$ cat src/rtl/alisim_pkg.sv
// alisim_pkg: shared nucleotide definitions for the PE-array I/O path.
// Holds the 2-bit code type, ASCII constants, word geometry, the unpacker
// state encoding and the code-to-ASCII mapping. The host-side packer uses
// the same mapping in the reverse direction.
package alisim_pkg;

   localparam int NUCL_PER_WORD = 16;
   localparam int NUCL_WORD_W   = 2 * NUCL_PER_WORD;
   localparam int NUCL_COUNT_W  = 5;

   typedef logic [1:0] nucl_code_t;

   localparam logic [7:0] NUCL_ASCII_A = 8'h41;
   localparam logic [7:0] NUCL_ASCII_C = 8'h43;
   localparam logic [7:0] NUCL_ASCII_G = 8'h47;
   localparam logic [7:0] NUCL_ASCII_T = 8'h54;

   typedef enum logic {
      ST_IDLE = 1'b0,
      ST_EMIT = 1'b1
   } unpack_state_e;

   function automatic logic [7:0] nucl_to_ascii(input nucl_code_t code);
      logic [7:0] ch;
      case (code)
         2'b00:   ch = NUCL_ASCII_A;
         2'b01:   ch = NUCL_ASCII_C;
         2'b10:   ch = NUCL_ASCII_G;
         default: ch = NUCL_ASCII_T;
      endcase
      return ch;
   endfunction

endpackage

$ cat src/rtl/nucl_stats.sv
// nucl_stats: four saturating counters, one per base, bumped on each
// emitted character. Clear wins over a same-cycle increment.
// Ports:
//   clk, reset       clock and synchronous active-high reset
//   clr_i            synchronous clear of all counters
//   inc_i            a character was handshaken this cycle
//   code_i           2-bit code of that character
//   cnt_a_o..cnt_t_o current counts, saturating at all-ones
module nucl_stats
   import alisim_pkg::*;
#(
   parameter int CNT_W = 16
) (
   input  logic             clk,
   input  logic             reset,
   input  logic             clr_i,
   input  logic             inc_i,
   input  nucl_code_t       code_i,
   output logic [CNT_W-1:0] cnt_a_o,
   output logic [CNT_W-1:0] cnt_c_o,
   output logic [CNT_W-1:0] cnt_g_o,
   output logic [CNT_W-1:0] cnt_t_o
);

   logic [CNT_W-1:0] cnt_q [4];

   always_ff @(posedge clk) begin
      if (reset || clr_i) begin
         for (int i = 0; i < 4; i++) cnt_q[i] <= '0;
      end else if (inc_i && (cnt_q[code_i] != '1)) begin
         cnt_q[code_i] <= cnt_q[code_i] + 1'b1;
      end
   end

   assign cnt_a_o = cnt_q[0];
   assign cnt_c_o = cnt_q[1];
   assign cnt_g_o = cnt_q[2];
   assign cnt_t_o = cnt_q[3];

endmodule

$ cat config.mk
export PLATFORM = asap7
export DESIGN_NAME = nucl_stats
export DESIGN_NICKNAME = d
export VERILOG_FILES = /design/src/rtl/alisim_pkg.sv /design/src/rtl/nucl_stats.sv
export SDC_FILE = /design/constraint.sdc
export NUM_CORES = 1
export LEC_CHECK = 0
export ABC_CLOCK_PERIOD_IN_PS = 240
export BUFFER_PORTS_ARGS = -buffer_cell BUFx4_ASAP7_75t_R
export CAP_MARGIN = 20
export CORE_AREA = 1.5 1.5 11.6 11.8
export CORNER = BC
export CTS_CLUSTER_SIZE = 25
export DETAILED_ROUTE_END_ITERATION = 6
export DIE_AREA = 0 0 13.1 13.3
export PLACE_DENSITY = 0.76
export SYNTH_ARGS = -nofsm -noshare
export SYNTH_HDL_FRONTEND = slang
export SYNTH_SLANG_ARGS = --single-unit
$ cat constraint.sdc
# times in ps, capacitances in fF
create_clock -name clk -period 240 [get_ports clk]
set_input_delay 24 -clock clk [delete_from_list [all_inputs] [get_ports clk]]
set_output_delay 24 -clock clk [all_outputs]
set_load 1 [all_outputs]
## After elaboration in Yosys (flattened, before gate mapping)

Memory sizes are Yosys's and may differ from the RTL's.
Index checks and enable logic that the tools add are counted.
Widths: inputs -> output; s select.

- Logic and storage cells: 14
- Input port bits: 6
- Output and inout port bits: 64
- Memories kept: 1
- Register bits after elaboration: 0
- RAM bits: 64

- Mux-type cells: 8
- Add/subtract/negate cells: 1
- Reduce and logical (&&, ||, !) cells: 3
- Equal/unequal tests: 1

Memories:

| memory | words | bits a word | read ports | clocked after memory_dff | write ports | line | source |
|---|---|---|---|---|---|---|---|
| cnt_q | 4 | 16 | 5 | 0 | 4 | nucl_stats.sv:25 | `logic [CNT_W-1:0] cnt_q [4];` |

Operators by type and width:

| kind | number |
|---|---|
| $add 16x1->16 const B | 1 |
| $mux 16 | 1 |
| $ne 16x16->1 const B | 1 |
| $reduce_or 16->1 | 1 |
| $mux 1 | 6 |
| $mux 2 | 1 |
| $logic_and 1x1->1 | 1 |
| $logic_or 1x1->1 | 1 |

## Longest topological paths before layout

Gate-level depths: netlist of the first run.
An unclocked memory read counts as a cell.

- Depth after elaboration: 8
- Depth in mapped cells: 11

## Least setup slack after synthesis of the first run

OpenSTA, ideal clock, no wires.

- Kind: input -> register
- From: input port code_i[1]
- To: memory cnt_q[3][8]
- Slack: -8.2 ps
- Data arrival time: 233.2 ps
- Data required time: 225.0 ps
- Library setup time: 15.0 ps
- Stages on the path: 10
- Cells stage by stage: BUFx6f > BUFx12f > NAND2x1 > OA211x2 > OA222x2 > AND4x2 > BUFx6f > XOR2x1 > AND5x1 > AO21x2

RTL lines:

| what | line | source |
|---|---|---|
| from (decl) | nucl_stats.sv:18 | `input nucl_code_t code_i,` |
| to (decl) | nucl_stats.sv:25 |  |

==> flow_summary.ini, run 1 <==
[run_status]
status = finished, violations left
violations = setup timing

[synth]
yosysWarnings = 1
synth_top_area_share_pct = 37.3
yosysTopAreaCell = DFFHQNx1
synthCells = 418
synth_fp_nets = 424
syn_area_per_cell_um2 = 0.120
async_flop_share_pct = 0
ys.flop_type = DFFHQNx1
syn_area_um2 = 50.1
synth_cell_types = 34
seq_area_frac_synth_pct = 37.3
synth_seq_cells = 64
yosys-top-cells-area = DFFHQNx1, AO21x1, AND3x1

[grt]
grt_overflow = 0
gr-usage-m2_pct = 19.1
grt_pass1_vias = 3993
grt_pass1_wl_um = 1980
grt-busiest-layer = M2
grt_max_degree = 61
grt_use_m3_pct = 18.2
grtUsageTotal_pct = 8.84
m4_usage_pct = 3.28

[job]
cap_viol_max_count = 0

[sta]
slew_violations = 0
period_minus_slack_ps = 241
clock_skew_ps = 4.45
period_share_pct = 100
setup_viol = 4
worst_slew_pin_slew_ps = 89.7
worst_slack_ps = -0.508
timing.fmax_ghz = 4.16
hold_viol_final = 0
rsz0062_at_grt = true
slew_headroom_pct = 72.0

[placed_design]
portBuffers = 69
place_hpwl_um = 906
place.gp.congestion = 0.557

[die]
floorplan.initialDensity_pct = 49.9
die_h_um = 13.3
dieArea_um2 = 174
fp-row-count = 37
io_pins = 70
core_area_um2 = 100
dieWidth_um = 13.1

[detailed_routing]
ant_nets = 0
drt_iter0_drc = 143
drt_wl_total_um = 1260
firstDrtPassIters = 4
drc = 0
drt-wirelength-per-cell_um = 2.10
wl_m4_um = 150
via_per_inst = 7.20
wl_m3_um = 636
wl_m2_um = 429
num_vias = 4313

[pwr]
vdd_ir_drop_max_uv = 4690
powerDensity_nw_per_um2 = 12500
leakagePower_nw = 47.1
total_power_mw = 0.795

[critical_path]
arrival_ps = 279
worstSetupStartpointType = flip-flop
required_ps = 279
cpPeakStageDelay_ps = 48
crit_family = compound AO/OA/AOI/OAI gates
cp_slowest_cell = DFFHQNx1
path_max_fanout = 7
critPathKind = flip-flop to flip-flop
critPathMostFrequentCell = BUFx3
crit_path_end_kind = flip-flop
cp.buffers_inverters = 2
crit_chain = NAND2x2, OA211x2, OA222x2, AND4x2, BUFx3, AO21x2, BUFx3, AND3x1, AO21x1

[cts]
cts_buffers = 9
cts-hold-fix-buffers = 0
cts_htree_levels = 3
clkSinkCount = 64
root_buffer = BUFx2
cts_tree = built
clkTransAtPathRegs_ps = 26
clkLatencyLatePin_ps = 47
clock_path_buffers = 2

[cells_and_area]
top_regs = cnt_q x64
nNetsFinal = 526
largest_register_ffs = 64
largest_register = cnt_q
antennaDiodeCount = 0
drive_gt1_share_pct = 38.1
fillerInstances = 576
syn2layout_area_growth_pct = 27.3
finalCoreUtilization_pct = 63.5

[hold_path]
hp-class = input pin to flip-flop
## layout make-up
type | count | area (um2) | share of cell area, %
Clock buffer | 15 | 1.43 | 2.24
Inverter | 70 | 3.06 | 4.80
Clock inverter | 1 | 0.0729 | 0.114
Tap cell | 74 | 2.16 | 3.38
Timing Repair Buffer | 119 | 12.5 | 19.6
Multi-Input combinational cell | 256 | 25.9 | 40.6
Sequential cell | 64 | 18.7 | 29.3
## cell families after synthesis
logic type | after synthesis | synth area share, %
xor gates and xnor gates | 9 | 2.97
buffers and inverters | 98 | 11.4
DFF | 64 | 37.3
AOI/OAI and AO/OA | 120 | 24.6
and+or+nand+nor | 127 | 23.7
## power breakdown
part / leakage [nW] / switching, mW / internal (mW) / total (mW)
registers: 10.6 / 0.00203 / 0.405 / 0.407
clock network: 1.06 / 0.148 / 0.125 / 0.273
logic: 35.5 / 0.0611 / 0.0542 / 0.115
total: 47.1 / 0.211 / 0.584 / 0.795
## metal layers
metal,share of wire (%),vias to the layer above
M7,0,-
M3,51,312
M4,12,55
M5,3.1,2
M2,34,2313
M1,-,1631
M6,0.16,0
## worst paths after layout
check	start	end	slack, ps	depth (start not counted)
worst max-delay path	cnt_q[3][1]	cnt_q[2][13]	-0.5	9
worst min-delay path	inc_i	cnt_q[3][0]	16	3
worst min register to register	cnt_q[3][11]	cnt_q[3][11]	47	2
worst max register to register	cnt_q[3][1]	cnt_q[2][13]	-0.5	9
## cells in the final DEF (no fill, tap or decap), types with 2 or more instances in the layout
| cell type | n |
|---|---|
| AND2x2 | 5 |
| OA211x2 | 27 |
| NAND2x2 | 2 |
| BUFx3 | 32 |
| BUFx6f | 18 |
| XOR2x2 | 2 |
| AO21x1 | 68 |
| AO32x1 | 6 |
| BUFx4 | 69 |
| NOR2x1 | 12 |
| AO21x2 | 4 |
| DFFHQNx1 | 64 |
| INVx1 | 70 |
| OR2x2 | 9 |
| BUFx4f | 4 |
| NAND2x1 | 28 |
| XNOR2x2 | 4 |
| AND3x1 | 52 |
| XOR2x1 | 2 |
| AOI211x1 | 2 |
| AND4x1 | 2 |
| AOI21x1 | 4 |
| OR4x1 | 2 |
| BUFx2 | 10 |
| AO22x1 | 2 |
| AND3x4 | 2 |
| AND5x1 | 9 |
| AO32x2 | 2 |
| OA222x2 | 3 |
## worst reg2reg max path: stages (launching register included)
cell	delay (ps)
DFFHQNx1	48
NAND2x2	10
OA211x2	23
OA222x2	28
AND4x2	37
BUFx3	20
AO21x2	17
BUFx3	18
AND3x1	20
AO21x1	12
## stage by stage
| stage | worst slack, ps | hold slack (ps) | instance area (um2) | setup TNS, ps | instances |
|---|---|---|---|---|---|
| floorplan | -6.36 | 43.2 | 50.3 | -19.0 | 418 |
| finish | -0.508 | 15.7 | 63.8 | -1.15 | 599 |
| global route | -4.70 | 12.8 | 63.8 | -51.3 | 599 |
| detailed placement | -24.7 | 46.6 | 61.4 | -1251 | 576 |
| global placement | -23.0 | 46.2 | 61.4 | -1147 | 576 |
| CTS | 0.929 | 13.8 | 63.4 | 0 | 596 |
## cell usage after synthesis (all sizes together) (4+ instances only)
master	count
AO21	72
INV	70
DFFHQN	64
AND3	55
NAND2	30
BUF	28
OA211	27
NOR2	12
AND5	10
OR2	9
AO32	8
AND2	5
XNOR2	5
AOI21	4
XOR2	4
## timing repair
action / 4_1_cts / 5_1_grt
setup endpoints to repair: 18 / 25
pin swaps: 3 / 4
gates resized for setup: 2 / 2
setup buffers: 4 / 3
No activity file was read; power rests on OpenSTA's default activity.
==> run 2, diff against run 1 <==
--- a/config.mk
+++ b/config.mk
@@ -5,14 +5,15 @@
 export SDC_FILE = /design/constraint.sdc
 export NUM_CORES = 1
 export LEC_CHECK = 0
+export ABC_AREA = 1
 export ABC_CLOCK_PERIOD_IN_PS = 240
 export BUFFER_PORTS_ARGS = -buffer_cell BUFx4_ASAP7_75t_R
 export CAP_MARGIN = 20
-export CORE_AREA = 1.5 1.5 11.6 11.8
+export CORE_AREA = 1.5 1.5 12.8 13
 export CORNER = BC
 export CTS_CLUSTER_SIZE = 25
 export DETAILED_ROUTE_END_ITERATION = 6
-export DIE_AREA = 0 0 13.1 13.3
+export DIE_AREA = 0 0 14.3 14.5
 export PLACE_DENSITY = 0.76
 export SYNTH_ARGS = -nofsm -noshare
 export SYNTH_HDL_FRONTEND = slang
==> run 2 against run 1 <==
- the run still ends with setup timing unresolved
- first-iteration DRC count decreased by 69%
- clock-buffer cell count unchanged
- synthesized cell count increased by 24%
- hold slack improved by 23 ps
- global-route usage about the same
- clock skew decreased by 1.0 ps
- critical path type unchanged
- critical endpoint is now cnt_q[0][1]
==> flow_summary.ini, run 2 <==
[critical_path]
crit_family = compound AO/OA/AOI/OAI gates
cpPeakStageDelay_ps = 46
crit_chain = OAI21x1, NOR2x1, NOR2x2, NAND2x2, NOR2x2, NAND2x2, OAI21x1, BUFx6f, NOR2x2, AOI21x1, INVx3, OAI21x1
required_ps = 276
cp.buffers_inverters = 2
critPathKind = flip-flop to flip-flop
arrival_ps = 278
path_max_fanout = 7
cp_slowest_cell = DFFHQNx1
crit_path_end_kind = flip-flop
worstSetupStartpointType = flip-flop

[sta]
worst_slack_ps = -1.49
rsz0062_at_grt = true
whs_ps = 39.0
worst_slew_pin_slew_ps = 53.5
timing.fmax_ghz = 4.14
setup_viol = 2
fin_setup_tns_ps = -1.76
hold_viol_final = 0
clock_skew_ps = 3.44
slew_violations = 0
slew_headroom_pct = 83.3
period_share_pct = 101
period_minus_slack_ps = 241

[cells_and_area]
largest_register_ffs = 64
fillerInstances = 660
finalCoreUtilization_pct = 67.1
top_regs = cnt_q x64
antennaDiodeCount = 0
most-common-layout-cells = BUFx3, NOR2x1, OAI21x1, NAND2x1, BUFx4
design_area_um2 = 85.9
largest_register = cnt_q
syn2layout_area_growth_pct = 34.3
layout_commonest_cell = BUFx3
drive_gt1_share_pct = 39.7
nNetsFinal = 724

[detailed_routing]
drc = 0
drt-wirelength-per-cell_um = 1.80
ant_nets = 0
via_per_inst = 5.99
drt_iter0_drc = 44
firstDrtPassIters = 3
drt_wl_total_um = 1460
num_vias = 4832

[cts]
cts_htree_levels = 3
cts_tree = built
root_buffer = BUFx4
cts_buffers = 9
clock_path_buffers = 2
cts-hold-fix-buffers = 0
clkTransAtPathRegs_ps = 16
clkLatencyLatePin_ps = 48
clkSinkCount = 64

[pwr]
vdd_ir_drop_max_uv = 8010
clkPwrFrac_pct = 33.5
pwr-share-comb_pct = 22.1
seq_power_share_pct = 44.5
switching_share_pct = 29.4
powerDensity_nw_per_um2 = 10900
power.internal_mw = 0.660
leakagePower_nw = 60.4
power_switching_mw = 0.275

[synth]
synth_cell_types = 25
yosys-top-cells-area = DFFHQNx1, OAI21x1, NOR2x1
synth_fp_nets = 524
seq_area_frac_synth_pct = 29.2
synth_top_area_share_pct = 29.2
yosysWarnings = 1
synth_seq_cells = 64
synthCells = 518
syn_area_per_cell_um2 = 0.123
syn_area_um2 = 64.0
yosysMostFrequentCell = NOR2x1
yosysTopAreaCell = DFFHQNx1
async_flop_share_pct = 0
ys.flop_type = DFFHQNx1
synth_common_cells = NOR2x1, NAND2x1, OAI21x1

[placed_design]
portBuffers = 69
place.gp.congestion = 0.554
place_hpwl_um = 1160
post_dp_cell_area_um2 = 83.2

[run_status]
status = finished, violations left
violations = setup timing

[grt]
grt_pass1_wl_um = 2330
grt_pass1_vias = 4706
grtUsageTotal_pct = 8.86
grt_max_degree = 35
grt_overflow = 0

[die]
fp-row-count = 42
die_h_um = 14.5
io_pins = 70
dieArea_um2 = 207
core_area_um2 = 128
dieWidth_um = 14.3
floorplan.initialDensity_pct = 50.0

[hold_path]
hp-class = flip-flop to flip-flop

[job]
cap_viol_max_count = 0
run 2: changes by cell type in the layout (fill, tap and decap cells not counted), moves of 12 or more:
cell / previous run / this run
BUFx3: 32 / 121
OA211x2: 27 / 0
OAI21x1: 0 / 81
AND3x1: 52 / 2
NAND2x1: 28 / 81
NOR2x1: 12 / 95
AO21x1: 68 / 1
AOI21x1: 4 / 16
NOR2x2: 0 / 27
NAND2x2: 2 / 18
run 2: worst register-to-register path, stage delays in order, from the launching register on:
cell      delay [ps]
DFFHQNx1          46
OAI21x1           19
NOR2x1            17
NOR2x2            12
NAND2x2            8
NOR2x2            11
NAND2x2            9
OAI21x1           16
BUFx6f            20
NOR2x2            12
AOI21x1           23
INVx3             22
OAI21x1           15
run 2: path summary, 6_finish.rpt:
kind                              startpoint           end  slack (ps)  cells after the start
worst max-delay path             cnt_q[0][6]   cnt_q[0][1]          -1                     12
worst min-delay path            cnt_q[1][11]  cnt_q[1][11]          39                      1
worst max register to register   cnt_q[0][6]   cnt_q[0][1]          -1                     12
worst min register to register  cnt_q[1][11]  cnt_q[1][11]          39                      1
run 2: final cells by class:
cell class | instances | area [um2] | share of cell area (%)
repair buffers | 209 | 20.4 | 23.7
multi-input cells | 356 | 38.9 | 45.3
clock inverters | 1 | 0.0729 | 0.0849
repair inverters | 2 | 0.146 | 0.170
flip-flops and latches | 64 | 18.7 | 21.7
clock buffers | 15 | 1.69 | 1.97
well taps | 84 | 2.45 | 2.85
inverters | 76 | 3.57 | 4.16
run 2: what timing repair did:
action / in CTS / in global routing
pin swaps: 3 / 2
setup buffers: 1 / 2
gates cloned: 1 / 1
endpoints found under the setup margin: 28 / 43
gates resized for setup: 3 / 9
run 2: metal layers:
metal	GRT usage, %	vias to the layer above	routed length (um)
M1	-	1993	-
M2	19.8	2558	569
M3	17.8	236	715
M4	2.57	45	130
M5	2.74	0	39
M6	0	0	0
M7	0	-	0
run 2: power groups by stage:
stage	Clock, mW	Sequential (mW)	Combinational, mW
3_5_place_dp	0	0.430	0.201
3_3_place_gp	0	0.430	0.200
2_1_floorplan	0	0.430	0.145
5_1_grt	0.329	0.416	0.215
6_report	0.313	0.416	0.207
4_1_cts	0.317	0.416	0.203
run 2: per-stage QoR:
| step | power (mW) | instances | setup slack, ps |
|---|---|---|---|
| after floorplan | 0.575 | 518 | -15.7 |
| after global placement | 0.629 | 786 | -29.5 |
| after detailed placement | 0.631 | 786 | -34.2 |
| after CTS | 0.936 | 804 | 0.563 |
| after global routing | 0.959 | 807 | -10.0 |
| final | 0.935 | 807 | -1.49 |
run 2: kinds of logic (layout without fill, tap and decap cells):
| group | after synthesis | in the layout | synth area share, % |
|---|---|---|---|
| compound gates | 105 | 105 | 19.4 |
| simple gates | 244 | 244 | 38.7 |
| xor+xnor | 7 | 7 | 1.76 |
| buf+inv | 98 | 303 | 10.9 |
| flops | 64 | 64 | 29.2 |
